--- config.mk ---
export PLATFORM = asap7
export DESIGN_NAME = fetch_unit
export DESIGN_NICKNAME = d
export VERILOG_FILES = /design/src/rtl/risc_pkg.sv /design/src/rtl/fetch_buf.sv /design/src/rtl/fetch_unit.sv
export SDC_FILE = /design/constraint.sdc
export NUM_CORES = 1
export LEC_CHECK = 0
export BUFFER_PORTS_ARGS = -buffer_cell BUFx2_ASAP7_75t_R
export CORE_ASPECT_RATIO = 1.1
export CORE_MARGIN = 3
export CORE_UTILIZATION = 29
export CORNER = TC
export CTS_CLUSTER_DIAMETER = 40
export CTS_CLUSTER_SIZE = 30
export DETAILED_ROUTE_END_ITERATION = 8
export GPL_TIMING_DRIVEN = 1
export PLACE_DENSITY = 0.47
export SLEW_MARGIN = 25
export SYNTH_ARGS = -nofsm -noshare
export SYNTH_HDL_FRONTEND = slang
export SYNTH_SLANG_ARGS = --single-unit
--- constraint.sdc ---
# times in ps, capacitances in fF
create_clock -name clk -period 680 [get_ports clk]
set_input_delay 68 -clock clk [delete_from_list [all_inputs] [get_ports clk]]
set_output_delay 68 -clock clk [all_outputs]
set_load 5 [all_outputs]
--- src/rtl/risc_pkg.sv ---
// ISA constants shared by the fetch and control units.
// Holds opcode encodings and a small opcode decode helper.
package risc_pkg;

  localparam logic [3:0] OP_ADD   = 4'h0;
  localparam logic [3:0] OP_SUB   = 4'h1;
  localparam logic [3:0] OP_LOAD  = 4'h4;
  localparam logic [3:0] OP_STORE = 4'h5;
  localparam logic [3:0] OP_HALT  = 4'hF;

  function automatic logic is_halt(input logic [3:0] opcode);
    return opcode == OP_HALT;
  endfunction

endpackage

--- src/rtl/fetch_buf.sv ---
// Two-entry FIFO with flush; head is combinational, push/pop take effect at the edge.
// A push into a full buffer is accepted only when a pop happens in the same cycle.
module fetch_buf #(
  parameter int W = 24
) (
  input  logic         clk,
  input  logic         rst,
  input  logic         push_i,
  input  logic [W-1:0] push_dat_i,
  input  logic         pop_i,
  input  logic         flush_i,
  output logic [W-1:0] head_dat_o,
  output logic         full_o,
  output logic         empty_o
);

  logic [W-1:0] mem_q [2];
  logic         rd_q, rd_d;
  logic         wr_q, wr_d;
  logic [1:0]   cnt_q, cnt_d;
  logic         do_push, do_pop;

  always_comb begin
    do_pop  = pop_i && (cnt_q != 2'd0);
    do_push = push_i && ((cnt_q != 2'd2) || do_pop);
    rd_d    = rd_q ^ do_pop;
    wr_d    = wr_q ^ do_push;
    cnt_d   = cnt_q + {1'b0, do_push} - {1'b0, do_pop};
  end

  // Flush shares the reset path so it overrides a same-cycle push.
  always_ff @(posedge clk) begin
    if (rst || flush_i) begin
      rd_q  <= 1'b0;
      wr_q  <= 1'b0;
      cnt_q <= 2'd0;
    end else begin
      rd_q  <= rd_d;
      wr_q  <= wr_d;
      cnt_q <= cnt_d;
    end
  end

  always_ff @(posedge clk) begin
    if (do_push) mem_q[wr_q] <= push_dat_i;
  end

  assign head_dat_o = mem_q[rd_q];
  assign full_o     = (cnt_q == 2'd2);
  assign empty_o    = (cnt_q == 2'd0);

endmodule

--- src/rtl/fetch_unit.sv ---
// Instruction fetch: PC sequencing into a 2-deep {instr, pc} buffer, first valid 2 cycles after reset.
// Requests are throttled so buffered + in-flight never exceeds 2; stalls hold the head.
module fetch_unit
  import risc_pkg::*;
#(
  parameter int ADDR_W  = 8,
  parameter int INSTR_W = 16
) (
  input  logic               clk,
  input  logic               rst,
  output logic               imem_en,
  output logic [ADDR_W-1:0]  imem_addr,
  input  logic [INSTR_W-1:0] imem_rdata,
  output logic               if_valid,
  input  logic               if_ready,
  output logic [INSTR_W-1:0] if_instr,
  output logic [ADDR_W-1:0]  if_pc,
  input  logic               redirect_valid,
  input  logic [ADDR_W-1:0]  redirect_pc,
  output logic               halted
);

  localparam int ENT_W = INSTR_W + ADDR_W;

  localparam logic [0:0] ST_FETCH = 1'b0;
  localparam logic [0:0] ST_HALT  = 1'b1;

  logic [0:0]        state_q, state_d;
  logic [ADDR_W-1:0] pc_q, pc_d;
  logic              infl_q, infl_d;
  logic [ADDR_W-1:0] infl_addr_q, infl_addr_d;

  logic              buf_full, buf_empty;
  logic [ENT_W-1:0]  buf_head;
  logic              pop, push, push_halt;
  logic [2:0]        occ;

  fetch_buf #(.W(ENT_W)) u_buf (
    .clk        (clk),
    .rst        (rst),
    .push_i     (push),
    .push_dat_i ({imem_rdata, infl_addr_q}),
    .pop_i      (pop),
    .flush_i    (redirect_valid),
    .head_dat_o (buf_head),
    .full_o     (buf_full),
    .empty_o    (buf_empty)
  );

  assign if_valid  = !buf_empty && !rst;
  assign if_instr  = buf_head[ENT_W-1 -: INSTR_W];
  assign if_pc     = buf_head[ADDR_W-1:0];
  assign halted    = (state_q == ST_HALT) && buf_empty && !rst;
  assign imem_addr = pc_q;

  always_comb begin
    pop       = if_valid && if_ready;
    // Responses returning while halted belong to requests issued before the HALT and are dropped.
    push      = infl_q && (state_q == ST_FETCH) && !redirect_valid && !rst;
    push_halt = push && is_halt(imem_rdata[INSTR_W-1 -: 4]);
    occ       = (buf_full ? 3'd2 : (buf_empty ? 3'd0 : 3'd1))
              + {2'b00, infl_q} - {2'b00, pop};
    imem_en   = !rst && !redirect_valid && (state_q == ST_FETCH)
              && !push_halt && (occ < 3'd2);

    state_d     = state_q;
    pc_d        = pc_q;
    infl_d      = imem_en;
    infl_addr_d = infl_addr_q;
    if (redirect_valid) begin
      state_d = ST_FETCH;
      pc_d    = redirect_pc;
      infl_d  = 1'b0;
    end else begin
      if (push_halt) state_d = ST_HALT;
      if (imem_en) begin
        pc_d        = pc_q + 1'b1;
        infl_addr_d = pc_q;
      end
    end
  end

  always_ff @(posedge clk) begin
    if (rst) begin
      state_q     <= ST_FETCH;
      pc_q        <= '0;
      infl_q      <= 1'b0;
      infl_addr_q <= '0;
    end else begin
      state_q     <= state_d;
      pc_q        <= pc_d;
      infl_q      <= infl_d;
      infl_addr_q <= infl_addr_d;
    end
  end

endmodule

==> Yosys cells after proc, flatten, opt, wreduce, memory -nomap -nowiden <==
Memories as Yosys holds them, arrays and structs flattened. A register that Yosys moved wholly into a read port is not among the register bits.
Cells that the tools add are included.
{ "word_totals": {"reg_bits": 22, "out_inout_bits": 35, "n_memories": 1, "mem_bits_rw": 48, "in_bits": 28, "elab_cells": 53} }
{ "op_classes": {"n_eq_ne": 3, "reduce_logical": 25, "n_addsub": 5, "n_lt_le_gt_ge": 1, "muxes": 7, "bitwise": 4} }
{ "mem_list": {"columns": ["memory", "depth", "word_bits", "read_ports", "rd_clocked_by_memory_dff", "write_ports", "line", "source"], "rows": [
  ["u_buf.mem_q", 2, 24, 1, 1, 1, "fetch_buf.sv:17", "logic [W-1:0] mem_q [2];"]
]} }
{ "op_table": {"columns": ["op", "count"], "rows": [
  ["2-to-1 mux 8 bit", 2],
  ["logical AND 1 bit", 14],
  ["adder 8 x 1 -> 8 bit (second input constant)", 1],
  ["== test 4 bit (second input constant)", 1],
  ["zero test 1 bit", 4],
  ["2-to-1 mux 1 bit", 4],
  ["nonzero test 2 bit", 2],
  ["adder 2 x 1 -> 3 bit", 1],
  ["less-than comparator 3 x 2 -> 1 bit (second input constant)", 1],
  ["subtractor 3 x 1 -> 3 bit", 1],
  ["adder 2 x 1 -> 2 bit", 1],
  ["== test 2 bit (second input constant)", 1],
  ["zero test 2 bit", 1],
  ["logical OR 1 bit", 2],
  ["2-to-1 mux 2 bit", 1],
  ["!= test 2 bit (second input constant)", 1],
  ["inverter 1 bit", 2],
  ["AND reduction 2 bit", 1],
  ["OR reduction 2 bit", 1],
  ["subtractor 2 x 1 -> 2 bit", 1],
  ["XOR 1 bit", 2]
]} }

==> Longest topological paths before layout <==
Gate-level depths: netlist of run 1.
{ "depth": {"word_depth": 10, "mapped_depth": 8, "ltp_nobuf": 5} }

==> Modules after synthesis <==
Synthesis of run 1 repeated with hierarchy kept, for this count alone.
{ "unflattened": {"hier_cells": 385, "area_unflattened_um2": 48.449} }
{ "modules_own_cells": {"columns": ["module", "cells_each", "seq_area_each_um2", "area_each_um2", "n_inst"], "rows": [
  ["fetch_buf", 264, 15.163, 34.278, 1],
  ["fetch_unit", 121, 5.249, 14.172, 1]
]} }

==> Worst setup path after synthesis of run 1 <==
OpenSTA, ideal clock, no wires.
{ "synth_path": {"kind": "in2out", "from": "input port rst", "to": "output port imem_en", "path_stages": 7, "arrival_time_ps": 254.4, "path_slack_ps": 357.6, "required_ps": 612.0, "n_path_buf": 2, "path_cell_list": "BUFx6f > INVx1 > AO21x1 > AO31x2 > NAND2x1 > BUFx2 > INVx1"} }
{ "synth_between": {"elab_chain_cells": 6, "word_cells_on_any_way": 12, "classes_between": "add/sub: 1; order compare: 1; reduce/logical: 10"} }
{ "synth_lines": {"columns": ["item", "line", "source"], "rows": [
  ["start: declaration", "fetch_unit.sv:10", "input logic rst,"],
  ["zero test 1 bit (*)", "fetch_unit.sv:50, fetch_unit.sv:59, fetch_unit.sv:63", null],
  ["logical AND 1 bit, on equally long branches", "fetch_unit.sv:50, fetch_unit.sv:59", null],
  ["logical AND 1 bit, on equally long branches", "fetch_unit.sv:57, fetch_unit.sv:60", null],
  ["subtractor 3 x 1 -> 3 bit / zero test 1 bit (equally long branches)", "fetch_unit.sv:62, fetch_unit.sv:64", null],
  ["less-than comparator 3 x 2 -> 1 bit / logical AND 1 bit (equally long branches)", "fetch_unit.sv:64", "&& !push_halt && (occ < 3'd2);"],
  ["logical AND 1 bit (*)", "fetch_unit.sv:64", null],
  ["end: declaration", "fetch_unit.sv:11", "output logic imem_en,"]
]} }
Mark *: on every way between the ends. The rest lies on a longest branch, timed or not.

==> Worst setup path after layout of run 1 <==
{ "layout_path": {"from": "register u_buf.cnt_q[1]", "to": "output port imem_en"} }
{ "layout_between": {"elab_chain_cells": 7, "word_cells_on_any_way": 11, "classes_between": "add/sub: 2; order compare: 1; eq/ne: 1; mux: 2; reduce/logical: 5"} }
{ "layout_lines": {"columns": ["item", "line", "source"], "rows": [
  ["start: declaration", "fetch_buf.sv:20", "logic [1:0] cnt_q, cnt_d;"],
  ["start signal: assignment", "fetch_buf.sv:40", "cnt_q <= cnt_d;"],
  ["zero test 2 bit", "fetch_buf.sv:50", "assign empty_o = (cnt_q == 2'd0);"],
  ["2-to-1 mux 1 bit / zero test 1 bit (equally long branches)", "fetch_unit.sv:61, fetch_unit.sv:50", null],
  ["2-to-1 mux 2 bit / logical AND 1 bit (equally long branches)", "fetch_unit.sv:61, fetch_unit.sv:50", null],
  ["adder 2 x 1 -> 3 bit / logical AND 1 bit (equally long branches)", "fetch_unit.sv:62, fetch_unit.sv:57", null],
  ["subtractor 3 x 1 -> 3 bit (*)", "fetch_unit.sv:62", "+ {2'b00, infl_q} - {2'b00, pop};"],
  ["less-than comparator 3 x 2 -> 1 bit (*)", "fetch_unit.sv:64", null],
  ["logical AND 1 bit (*)", "fetch_unit.sv:64", null]
]} }
Marked as above.

==> results of run 1 <==
## Yosys cell counts, drive strengths merged
cell     n
AND2     9
BUF     28
AOI211   1
AOI21    4
NOR3     3
OA21    60
NAND2   59
NOR2    23
OR2      2
AND3    10
DFFHQN  70
OA211   12
OR3     14
AND4     6
AO21    27
OR5      1
OR4      4
AO221    5
AO31     1
XNOR2    2
INV     57
OA33     1
## power breakdown
part / total [mW] / switching [mW] / internal (mW)
combinational: 0.0930 / 0.0462 / 0.0468
clock: 0.0801 / 0.0413 / 0.0388
sequential: 0.158 / 0.0127 / 0.145
total: 0.331 / 0.100 / 0.230
## flip-flops by register name (all words and copies together), names as in the netlist
register and flops:
u_buf.cnt_q 2, imem_addr 8, state_q 1, u_buf.rd_q 1, u_buf.wr_q 1, u_buf.mem_q 48
infl_addr_q 8, infl_q 1
## worst min path at each step
stage	from	endpoint	slack [ps]	cells past startpoint
after global routing	imem_rdata[0]	u_buf.mem_q[0][8]	20	2
final	imem_rdata[7]	u_buf.mem_q[0][15]	25	2
after global placement	u_buf.mem_q[1][18]	u_buf.mem_q[1][18]	65	2
after detailed placement	infl_addr_q[0]	infl_addr_q[0]	62	1
after floorplan	infl_addr_q[0]	infl_addr_q[0]	57	1
after CTS	imem_rdata[5]	u_buf.mem_q[0][13]	22	2
## through the flow
stage | instance area, um^2 | util, % | std cells
global placement | 54.3 | 32.4 | 533
floorplan | 49.8 | - | 399
global route | 56.5 | 33.7 | 551
finish | 56.5 | 33.7 | 551
CTS | 55.9 | 33.4 | 549
detailed placement | 54.3 | 32.4 | 533
## per-layer routing
layer | part of all wire, % | up-vias | routed length (um)
M5 | 6.0 | 0 | 62
M4 | 9.6 | 47 | 99
M7 | 0 | - | 0
M6 | 0 | 0 | 0
M1 | - | 1396 | -
M3 | 41 | 125 | 419
M2 | 44 | 1674 | 449
## critical path: cells and delay by family (launching register included)
family / cells / cell delay, ps
simple gates: 2 / 166
flops: 1 / 60
buf+inv: 3 / 78
compound gates: 1 / 47
## final cells by class
| type | instances | share of cell area [%] |
|---|---|---|
| inverters | 57 | 4.42 |
| clock buffers | 15 | 2.71 |
| flip-flops and latches | 70 | 36.2 |
| multi-input cells | 244 | 42.5 |
| repair buffers | 64 | 8.94 |
| clock inverters | 1 | 0.129 |
| well taps | 100 | 5.17 |
## cells by family (layout without fill, tap and decap cells)
family,count (synthesis),in the layout,share of synthesized area (%)
AO/OA/AOI/OAI,111,111,23.4
XOR/XNOR,2,2,0.644
buffers and inverters,85,137,10.9
flip-flops,70,70,41.0
AND/OR/NAND/NOR,131,131,24.1
==> summary.txt, run 1 <==
Run status
  – Run status: finished clean

Setup path
  – Worst setup endpoint: imem_en
  – Most frequent CP cell: INVx1
  – Crit end category: primary output
  – Worst setup SP type: register
  – FF-to-FF path depth: 5
  – Slack of the worst reg-to-reg path: 310 ps
  – CP max FO: 22
  – Crit Path Category: reg2out
  – Crit Reg-Reg Startpoint: u_buf.cnt_q[1]
  – Worst EP required: 612 ps
  – CP arrival: 418 ps
  – Crit path from: u_buf.cnt_q[1]
  – Slowest cell on the critical path: NAND2x1
  – R2R Path End: imem_addr[7]
  – CP cell instances: INVx1, OA211x2, NOR3x1, NAND2x1, INVx1, BUFx2
  – Crit path largest cell delay: 94 ps

Run
  – Maxcap violations: 0

CTS
  – Total setup buffers inserted after CTS: 0
  – Clk buf depth: 2
  – Clk slew on worst S/H paths: 23 ps
  – H-tree depth: 3
  – CTS tree: done
  – Root buf cell: BUFx4
  – Clk sink count: 70
  – Skew-Pair Late Insertion Delay: 63 ps
  – CTS resizes: 0
  – Num CTS Buffers: 9
  – Hold_buf cts: 0

Synthesis
  – Post-Syn Area: 49.8 um^2
  – Dominant cell type by area after synthesis: DFFHQNx1
  – Synth Register Bits: 70
  – Netlist cell types: 28
  – Register area share after synthesis: 41.0%
  – Synth Instances: 399
  – Syn_nets: 427
  – Synth top area cells: DFFHQNx1 (41%), OA21x2 (12%), NAND2x1 (10%)
  – Post-synth top area share: 41.0%
  – Yosys warns: 1
  – Avg Cell Area, Syn: 0.125 um^2

Floorplan
  – Die Ht: 19.7 um
  – Row cnt: 50
  – Core box area: 168 um^2
  – Starting Density: 29.7%
  – I/O Pins: 63
  – Die Area: 365 um^2
  – Chip width: 18.5 um

Timing
  – Sum Neg Setup Slack: 0 ps
  – Fmax: 2.06 GHz
  – Setup violators final: 0
  – Final max-slew violation count: 0
  – Fin crit period: 486 ps
  – Setup Skew: 5.06 ps
  – RSZ-0062 raised after global routing: false
  – Worst-margin pin slew: 216 ps
  – Hold_ws: 24.9 ps
  – Tcrit/Tclk final: 71.5%
  – Max-slew headroom: 32.3%
  – Setup ws final: 194 ps
  – Final hold viol count: 0

GRT
  – Most Used Layer, Global Route: M2
  – GRT overflow: 0
  – Global routing usage on M4: 2.06%
  – M2 usage: 7.52%
  – M3 usage in global routing: 5.80%
  – Vias in the first global route: 3029
  – First-pass GRT wire length: 1590 um
  – Total GRT Usage: 3.47%
  – Largest net degree at the start of global routing: 51

Placed design
  – I/O Buffers: 62
  – DP HPWL: 743 um
  – Gpl congestion: 0.512
  – Pre-CTS setup slack: 223 ps

Finish
  – Ant diodes: 0
  – Reg area: 20.4 um^2
  – Most common cell after layout, fill and taps aside: DFFHQNx1
  – Share of cells above drive strength 1: 37.9%
  – Area of the multi-input gates: 24.0 um^2
  – Layout area overhead: 13.3%
  – Fill count: 795
  – Fin nets: 474
  – Most frequent cells in the layout: DFFHQNx1 (69), BUFx2 (66), OA21x2 (60), NAND2x1 (59), INVx1 (57)

Drt
  – Vias: 3242
  – DR pass1 iterations: 4
  – Final ANT Viol Nets: 0
  – WL per Instance: 1.87 um
  – WL final: 1030 um
  – DRC viols: 0
  – Routed vias/inst: 5.88
  – DRT iter0 DRCs: 82

Power and ir drop
  – Peak VDD IR: 0.00102 V
  – Power density over the cells: 5860 nW/um^2
  – Lkg Pwr: 47.3 nW
  – Overall Power: 0.331 mW

Min path
  – HP Class: in2reg
Power figures use the tool's default switching activity.
==> run 2: changes to the inputs <==
Settings changed: ABC_AREA set to 1.
Clock period 680 ps to 455 ps, I/O delays scaled along.
==> run 2 against run 1 <==
Clock skew down 1.2 ps; synthesized cell count down 9.5%; highest routed layer unchanged; critical endpoint unchanged; non-clock buffer count up 15; critical path type unchanged; register-to-register slack worse by 180 ps; combinational power up 45%.
==> summary.txt, run 2 <==
Setup path
  – Crit end category: primary output (unchanged)
  – CP arrival: 319 ps (was 418 ps)
  – Crit Path Category: reg2out (unchanged)
  – Worst setup SP type: register (unchanged)
  – CP max FO: 6 (was 22)
  – Worst EP required: 410 ps (was 612 ps)

Floorplan
  – Starting Density: 29.8% (was 29.7%)
  – Die Ht: 19.5 um (was 19.7 um)
  – Die Area: 356 um^2 (was 365 um^2)
  – Core box area: 161 um^2 (was 168 um^2)
  – I/O Pins: 63 (unchanged)
  – Row cnt: 49 (was 50)
  – Chip width: 18.3 um (was 18.5 um)

Synthesis
  – Avg Cell Area, Syn: 0.133 um^2 (was 0.125 um^2)
  – Most frequent cell after synthesis: DFFHQNx1 (unchanged)
  – Post-synth top area share: 42.5% (was 41.0%)
  – Netlist cell types: 26 (was 28)
  – Top_reg_cell synth: DFFHQNx1 (unchanged)
  – Dominant cell type by area after synthesis: DFFHQNx1 (unchanged)
  – Synth Instances: 361 (was 399)
  – Async set or reset register ratio after synthesis: 0% (unchanged)
  – Synth Register Bits: 70 (unchanged)
  – Post-synth top cells: DFFHQNx1 (70), NOR2x1 (53), AO21x1 (52), AOI21x1 (52), AND2x2 (32) (was DFFHQNx1 (70), OA21x2 (60), NAND2x1 (59))
  – Syn_nets: 389 (was 427)
  – Yosys warns: 1 (unchanged)
  – Register area share after synthesis: 42.5% (was 41.0%)
  – Post-Syn Area: 48.1 um^2 (was 49.8 um^2)
  – Synth top area cells: DFFHQNx1 (42%), AOI21x1 (13%), NOR2x1 (9.6%) (was DFFHQNx1 (41%), OA21x2 (12%), NAND2x1 (10%))

Finish
  – Fin nets: 458 (was 474)
  – Share of cells above drive strength 1: 34.0% (was 37.9%)
  – Fill count: 785 (was 795)
  – Max FFs per register: 48 (unchanged)
  – Most common cell after layout, fill and taps aside: BUFx2 (was DFFHQNx1)
  – Layout area overhead: 18.8% (was 13.3%)
  – Most frequent cells in the layout: BUFx2 (74), DFFHQNx1 (70), NOR2x1 (53), AOI21x1 (52), AO21x1 (52) (was DFFHQNx1 (69), BUFx2 (66), OA21x2 (60), NAND2x1 (59), INVx1 (57))
  – Reg with most FFs: u_buf.mem_q (unchanged)
  – Ant diodes: 0 (unchanged)
  – Final std cells w/o fill: 533 (was 551)

Run status
  – Run status: finished clean (unchanged)

Power and ir drop
  – P_sw: 0.156 mW (was 0.100 mW)
  – Clock share of power: 30.3% (was 24.2%)
  – Peak VDD IR: 0.00194 V (was 0.00102 V)
  – Sw frac: 29.7% (was 30.3%)
  – Pint: 0.369 mW (was 0.230 mW)
  – Power density over the cells: 9190 nW/um^2 (was 5860 nW/um^2)
  – Logic gate share of total power: 25.7% (was 28.1%)
  – Lkg Pwr: 47.4 nW (was 47.3 nW)
  – Seq pwr share: 44.0% (was 47.6%)

Placed design
  – I/O Buffers: 62 (unchanged)
  – Placed Cells: 505 (was 533)
  – DP HPWL: 765 um (was 743 um)
  – Gpl congestion: 0.520 (was 0.512)

Timing
  – Fmax: 2.74 GHz
  – Sum Neg Setup Slack: 0 ps (unchanged)
  – Max-slew headroom: 52.4% (was 32.3%)
  – RSZ-0062 raised after global routing: false (unchanged)
  – Tcrit/Tclk final: 80.1%
  – Worst-margin pin slew: 152 ps (was 216 ps)
  – Final max-slew violation count: 0 (unchanged)
  – Setup violators final: 0 (unchanged)
  – Final hold viol count: 0 (unchanged)
  – Setup Skew: 3.89 ps (was 5.06 ps)
  – Fin crit period: 365 ps

CTS
  – H-tree depth: 3 (unchanged)
  – Clk sink count: 70 (unchanged)
  – Num CTS Buffers: 9 (unchanged)
  – Skew-Pair Late Insertion Delay: 64 ps (was 63 ps)
  – CTS resizes: 0 (unchanged)
  – Total setup buffers inserted after CTS: 0 (unchanged)
  – Hold_buf cts: 7 (was 0)
  – CTS tree: done (unchanged)
  – Clk buf depth: 2 (unchanged)
  – Root buf cell: BUFx4 (unchanged)
  – Clk slew on worst S/H paths: 25 ps (was 23 ps)

Drt
  – DR pass1 iterations: 4 (unchanged)
  – WL per Instance: 1.87 um (about the same)
  – DRT iter0 DRCs: 34 (was 82)
  – Routed vias/inst: 5.62 (was 5.88)
  – Vias: 2995 (was 3242)
  – Final ANT Viol Nets: 0 (unchanged)
  – DRC viols: 0 (unchanged)
  – WL final: 999 um (was 1030 um)

GRT
  – GRT overflow: 0 (unchanged)
  – Largest net degree at the start of global routing: 50 (was 51)
  – Total GRT Usage: 3.51% (was 3.47%)
  – First-pass GRT wire length: 1580 um (was 1590 um)
  – Vias in the first global route: 2971 (was 3029)

Run
  – Maxcap violations: 0 (unchanged)

Min path
  – HP Class: in2reg (unchanged)
-- run 2: per-stage QoR --
stage	cell area [um^2]	worst slack, ps	util (%)	hold slack (ps)	power [mW]
3_5_place_dp	54.0	91.8	33.4	53.9	0.374
2_1_floorplan	48.1	162	-	51.5	0.344
4_1_cts	56.7	84.7	35.1	0.0109	0.530
3_3_place_gp	54.0	95.3	33.4	53.3	0.373
5_1_grt	57.1	73.0	35.4	0.0587	0.544
6_report	57.1	90.4	35.4	4.03	0.525
-- run 2: power by group through the flow --
stage               Combinational [mW]  Sequential [mW]  Clock, mW
floorplan                        0.107            0.237          0
global placement                 0.135            0.239          0
detailed placement               0.135            0.239          0
CTS                              0.137            0.231      0.162
global route                     0.143            0.233      0.169
finish                           0.135            0.231      0.159
-- run 2: cell families (layout without fill, tap and decap cells) --
kind of cell / count (synthesis) / after routing / synth area share, %
buffers and inverters: 50 / 124 / 6.95
and+or+nand+nor: 115 / 115 / 22.6
xor gates and xnor gates: 7 / 7 / 2.37
DFF: 70 / 70 / 42.5
AOI/OAI and AO/OA: 119 / 119 / 25.6
-- run 2: worst paths after layout --
path	startpoint	to	slack, ps	depth (start not counted)
min reg2reg	imem_addr[2]	infl_addr_q[2]	54	1
max	u_buf.cnt_q[0]	imem_en	90	6
min	imem_rdata[12]	u_buf.mem_q[0][20]	4	2
max reg2reg	u_buf.cnt_q[0]	infl_addr_q[3]	134	8
-- run 2: cell type report --
type	count	area [um^2]	share of cell area [%]
repair buffers	79	5.95	10.4
flip-flops and latches	70	20.4	35.8
clock inverters	2	0.175	0.306
multi-input cells	241	24.3	42.6
inverters	29	1.31	2.30
clock buffers	14	2.08	3.65
well taps	98	2.86	5.01
-- run 2: critical path, cell delays in order, from the launching register on --
cell      delay [ps]
DFFHQNx1          80
AND2x4            33
NOR2x2            14
NAND2x2           23
XOR2x1            34
AOI21x1           28
BUFx2             39
-- run 2: routing by layer --
metal	routed length, um	track usage, %
M2	425	7.44
M3	412	5.83
M4	113	2.60
M5	47	1.55
M6	0	0
M7	0	0
==> run 3: changes to the inputs <==
Settings changed: ABC_AREA 1 to 0.
Clock period 455 ps to 370 ps, I/O delays scaled along.
==> run 3 against run 2 <==
Routed wire length is 6.9% higher; worst hold slack gained 5.2 ps; register-to-register slack worse by 59 ps; critical path type unchanged.
==> summary.txt, run 3 (synthesis results as in run 1) <==
Run status
  – Run status: finished clean (unchanged)

Finish
  – Reg with most FFs: u_buf.mem_q (unchanged)
  – Max FFs per register: 48 (unchanged)
  – Share of cells above drive strength 1: 40.9% (was 34.0%)
  – Layout area overhead: 17.0% (was 18.8%)
  – Most frequent cells in the layout: BUFx2 (81), DFFHQNx1 (69), OA21x2 (60), NAND2x1 (59), INVx1 (57) (was BUFx2 (74), DFFHQNx1 (70), NOR2x1 (53), AOI21x1 (52), AO21x1 (52))
  – Fill count: 819 (was 785)
  – Reg area: 20.4 um^2 (about the same)
  – Most common cell after layout, fill and taps aside: BUFx2 (unchanged)
  – Ant diodes: 0 (unchanged)
  – Fin nets: 497 (was 458)
  – Area of the multi-input gates: 24.2 um^2 (was 24.3 um^2)

Setup path
  – Worst EP required: 333 ps (was 410 ps)
  – Crit end category: primary output (unchanged)
  – Crit Reg-Reg Startpoint: u_buf.cnt_q[1] (was u_buf.cnt_q[0])
  – CP arrival: 314 ps (was 319 ps)
  – CP bufs+invs: 3 (was 1)
  – Crit path from: u_buf.cnt_q[0] (unchanged)
  – Crit path largest cell delay: 71 ps (was 80 ps)
  – Slack of the worst reg-to-reg path: 75 ps (was 134 ps)
  – Crit Path Category: reg2out (unchanged)
  – CP top delay family: simple AND/OR/NAND/NOR gates (was flip-flops)
  – CP max FO: 11 (was 6)
  – CP cell instances: INVx1, OR4x1, AO31x2, NAND2x1, INVx1, BUFx2 (was AND2x4, NOR2x2, NAND2x2, XOR2x1, AOI21x1, BUFx2)
  – Most frequent CP cell: INVx1
  – Slowest cell on the critical path: DFFHQNx1 (unchanged)
  – Worst setup SP type: register (unchanged)

Min path
  – Worst Hold Launch: if_ready (was imem_rdata[12])
  – HP Class: in2reg (unchanged)

Power and ir drop
  – Logic gate share of total power: 28.1% (was 25.7%)
  – P_sw: 0.190 mW (was 0.156 mW)
  – Power density over the cells: 10700 nW/um^2 (was 9190 nW/um^2)
  – Sw frac: 30.5% (was 29.7%)
  – Seq pwr share: 46.4% (was 44.0%)
  – Clock share of power: 25.5% (was 30.3%)
  – Peak VDD IR: 0.00214 V (was 0.00194 V)
  – Pint: 0.433 mW (was 0.369 mW)
  – Lkg Pwr: 48.7 nW (was 47.4 nW)
  – Overall Power: 0.624 mW (was 0.525 mW)

Timing
  – Tcrit/Tclk final: 95.0%
  – Setup violators final: 0 (unchanged)
  – Worst-margin pin slew: 157 ps (was 152 ps)
  – Final hold viol count: 0 (unchanged)
  – Fin crit period: 351 ps
  – Setup ws final: 18.5 ps (was 90.4 ps)
  – RSZ-0062 raised after global routing: false (unchanged)
  – Fmax: 2.85 GHz
  – Final max-slew violation count: 0 (unchanged)
  – Hold_ws: 9.19 ps (was 4.03 ps)
  – Max-slew headroom: 50.8% (was 52.4%)
  – Sum Neg Setup Slack: 0 ps (unchanged)
  – Setup Skew: 4.07 ps (was 3.89 ps)

CTS
  – Num CTS Buffers: 9 (unchanged)
  – Root buf cell: BUFx4 (unchanged)
  – CTS tree: done (unchanged)
  – Clk sink count: 70 (unchanged)
  – Clk slew on worst S/H paths: 23 ps (was 25 ps)
  – CTS resizes: 0 (unchanged)
  – Skew-Pair Late Insertion Delay: 64 ps (about the same)
  – H-tree depth: 3 (unchanged)
  – Total setup buffers inserted after CTS: 0 (unchanged)
  – Clk buf depth: 2 (unchanged)

Drt
  – M2 Wirelength: 452 um (was 425 um)
  – DRT iter0 DRCs: 55 (was 34)
  – M4 WL: 107 um (was 113 um)
  – Routed vias/inst: 5.93 (was 5.62)
  – M3 Wirelength: 445 um (was 412 um)
  – DR pass1 iterations: 4 (unchanged)
  – WL per Instance: 1.86 um (was 1.87 um)
  – WL final: 1070 um (was 999 um)
  – Vias: 3401 (was 2995)
  – DRC viols: 0 (unchanged)
  – Final ANT Viol Nets: 0 (unchanged)

GRT
  – Total GRT Usage: 3.52% (was 3.51%)
  – First-pass GRT wire length: 1630 um (was 1580 um)
  – GRT overflow: 0 (unchanged)
  – Largest net degree at the start of global routing: 49 (was 50)
  – Vias in the first global route: 3198 (was 2971)

Floorplan
  – Die Area: 365 um^2 (was 356 um^2)
  – Core box area: 168 um^2 (was 161 um^2)
  – Chip width: 18.5 um (was 18.3 um)
  – Row cnt: 50 (was 49)
  – Die Ht: 19.7 um (was 19.5 um)
  – Starting Density: 29.7% (was 29.8%)
  – I/O Pins: 63 (unchanged)

Placed design
  – I/O Buffers: 62 (unchanged)
  – DP HPWL: 747 um (was 765 um)
  – Pre-CTS setup slack: 60.7 ps (was 91.8 ps)
  – Gpl congestion: 0.512 (was 0.520)

Run
  – Maxcap violations: 0 (unchanged)
run 3: cell types whose count changed in the layout (fill, tap and decap cells not counted), sizes merged, moves of 7 or more:
cell / previous run / this run
OA21: 3 / 60
AOI21: 52 / 4
NAND2: 16 / 59
NOR2: 57 / 23
INV: 31 / 59
AND2: 34 / 9
AO21: 52 / 27
OR3: 1 / 14
OA211: 1 / 12
OAI21: 11 / 0
AND3: 1 / 10
BUF: 93 / 100
XOR2: 7 / 0
run 3: per-stage QoR:
stage	instance area, um^2	util (%)	cells
after floorplan	49.8	-	399
after global placement	55.1	32.8	540
after detailed placement	55.1	32.8	540
after CTS	58.0	34.6	573
after global routing	58.3	34.7	574
final	58.3	34.7	574
run 3: timing repair:
item                       4_1_cts  5_1_grt
hold buffers                    17        0
hold endpoints to repair        33        0
setup endpoints to repair        0        1
run 3: layout make-up:
| class | instances | share of cell area, % |
|---|---|---|
| multi-input cells | 245 | 41.5 |
| flip-flops and latches | 70 | 35.1 |
| repair buffers | 86 | 11.1 |
| well taps | 100 | 5.01 |
| inverters | 57 | 4.28 |
| clock buffers | 14 | 2.73 |
| clock inverters | 2 | 0.250 |
run 3: metal layers:
layer / vias to the layer above / GRT usage [%] / part of all wire [%]
M3: 126 / 5.94 / 42
M5: 0 / 1.86 / 5.9
M7: - / 0 / 0
M6: 0 / 0 / 0
M4: 45 / 2.14 / 10
M2: 1785 / 7.49 / 42
M1: 1445 / - / -
run 3: path summary, 6_finish.rpt:
check / endpoint / cells past startpoint
worst max-delay path: imem_en / 6
worst min-delay path: u_buf.rd_q / 3
worst min register to register: infl_addr_q[0] / 1
worst max register to register: u_buf.mem_q[1][9] / 6
run 3: power by group through the flow:
stage,clock [mW],combinational (mW),sequential [mW]
floorplan,0,0.137,0.297
global placement,0,0.174,0.298
detailed placement,0,0.175,0.298
CTS,0.162,0.179,0.290
global route,0.170,0.185,0.291
finish,0.159,0.175,0.290
run 3: tightest hold or removal path: cells and delay by family:
kind / cells / cell delay, ps
buffers and inverters: 1 / 19
AO/OA/AOI/OAI: 2 / 34
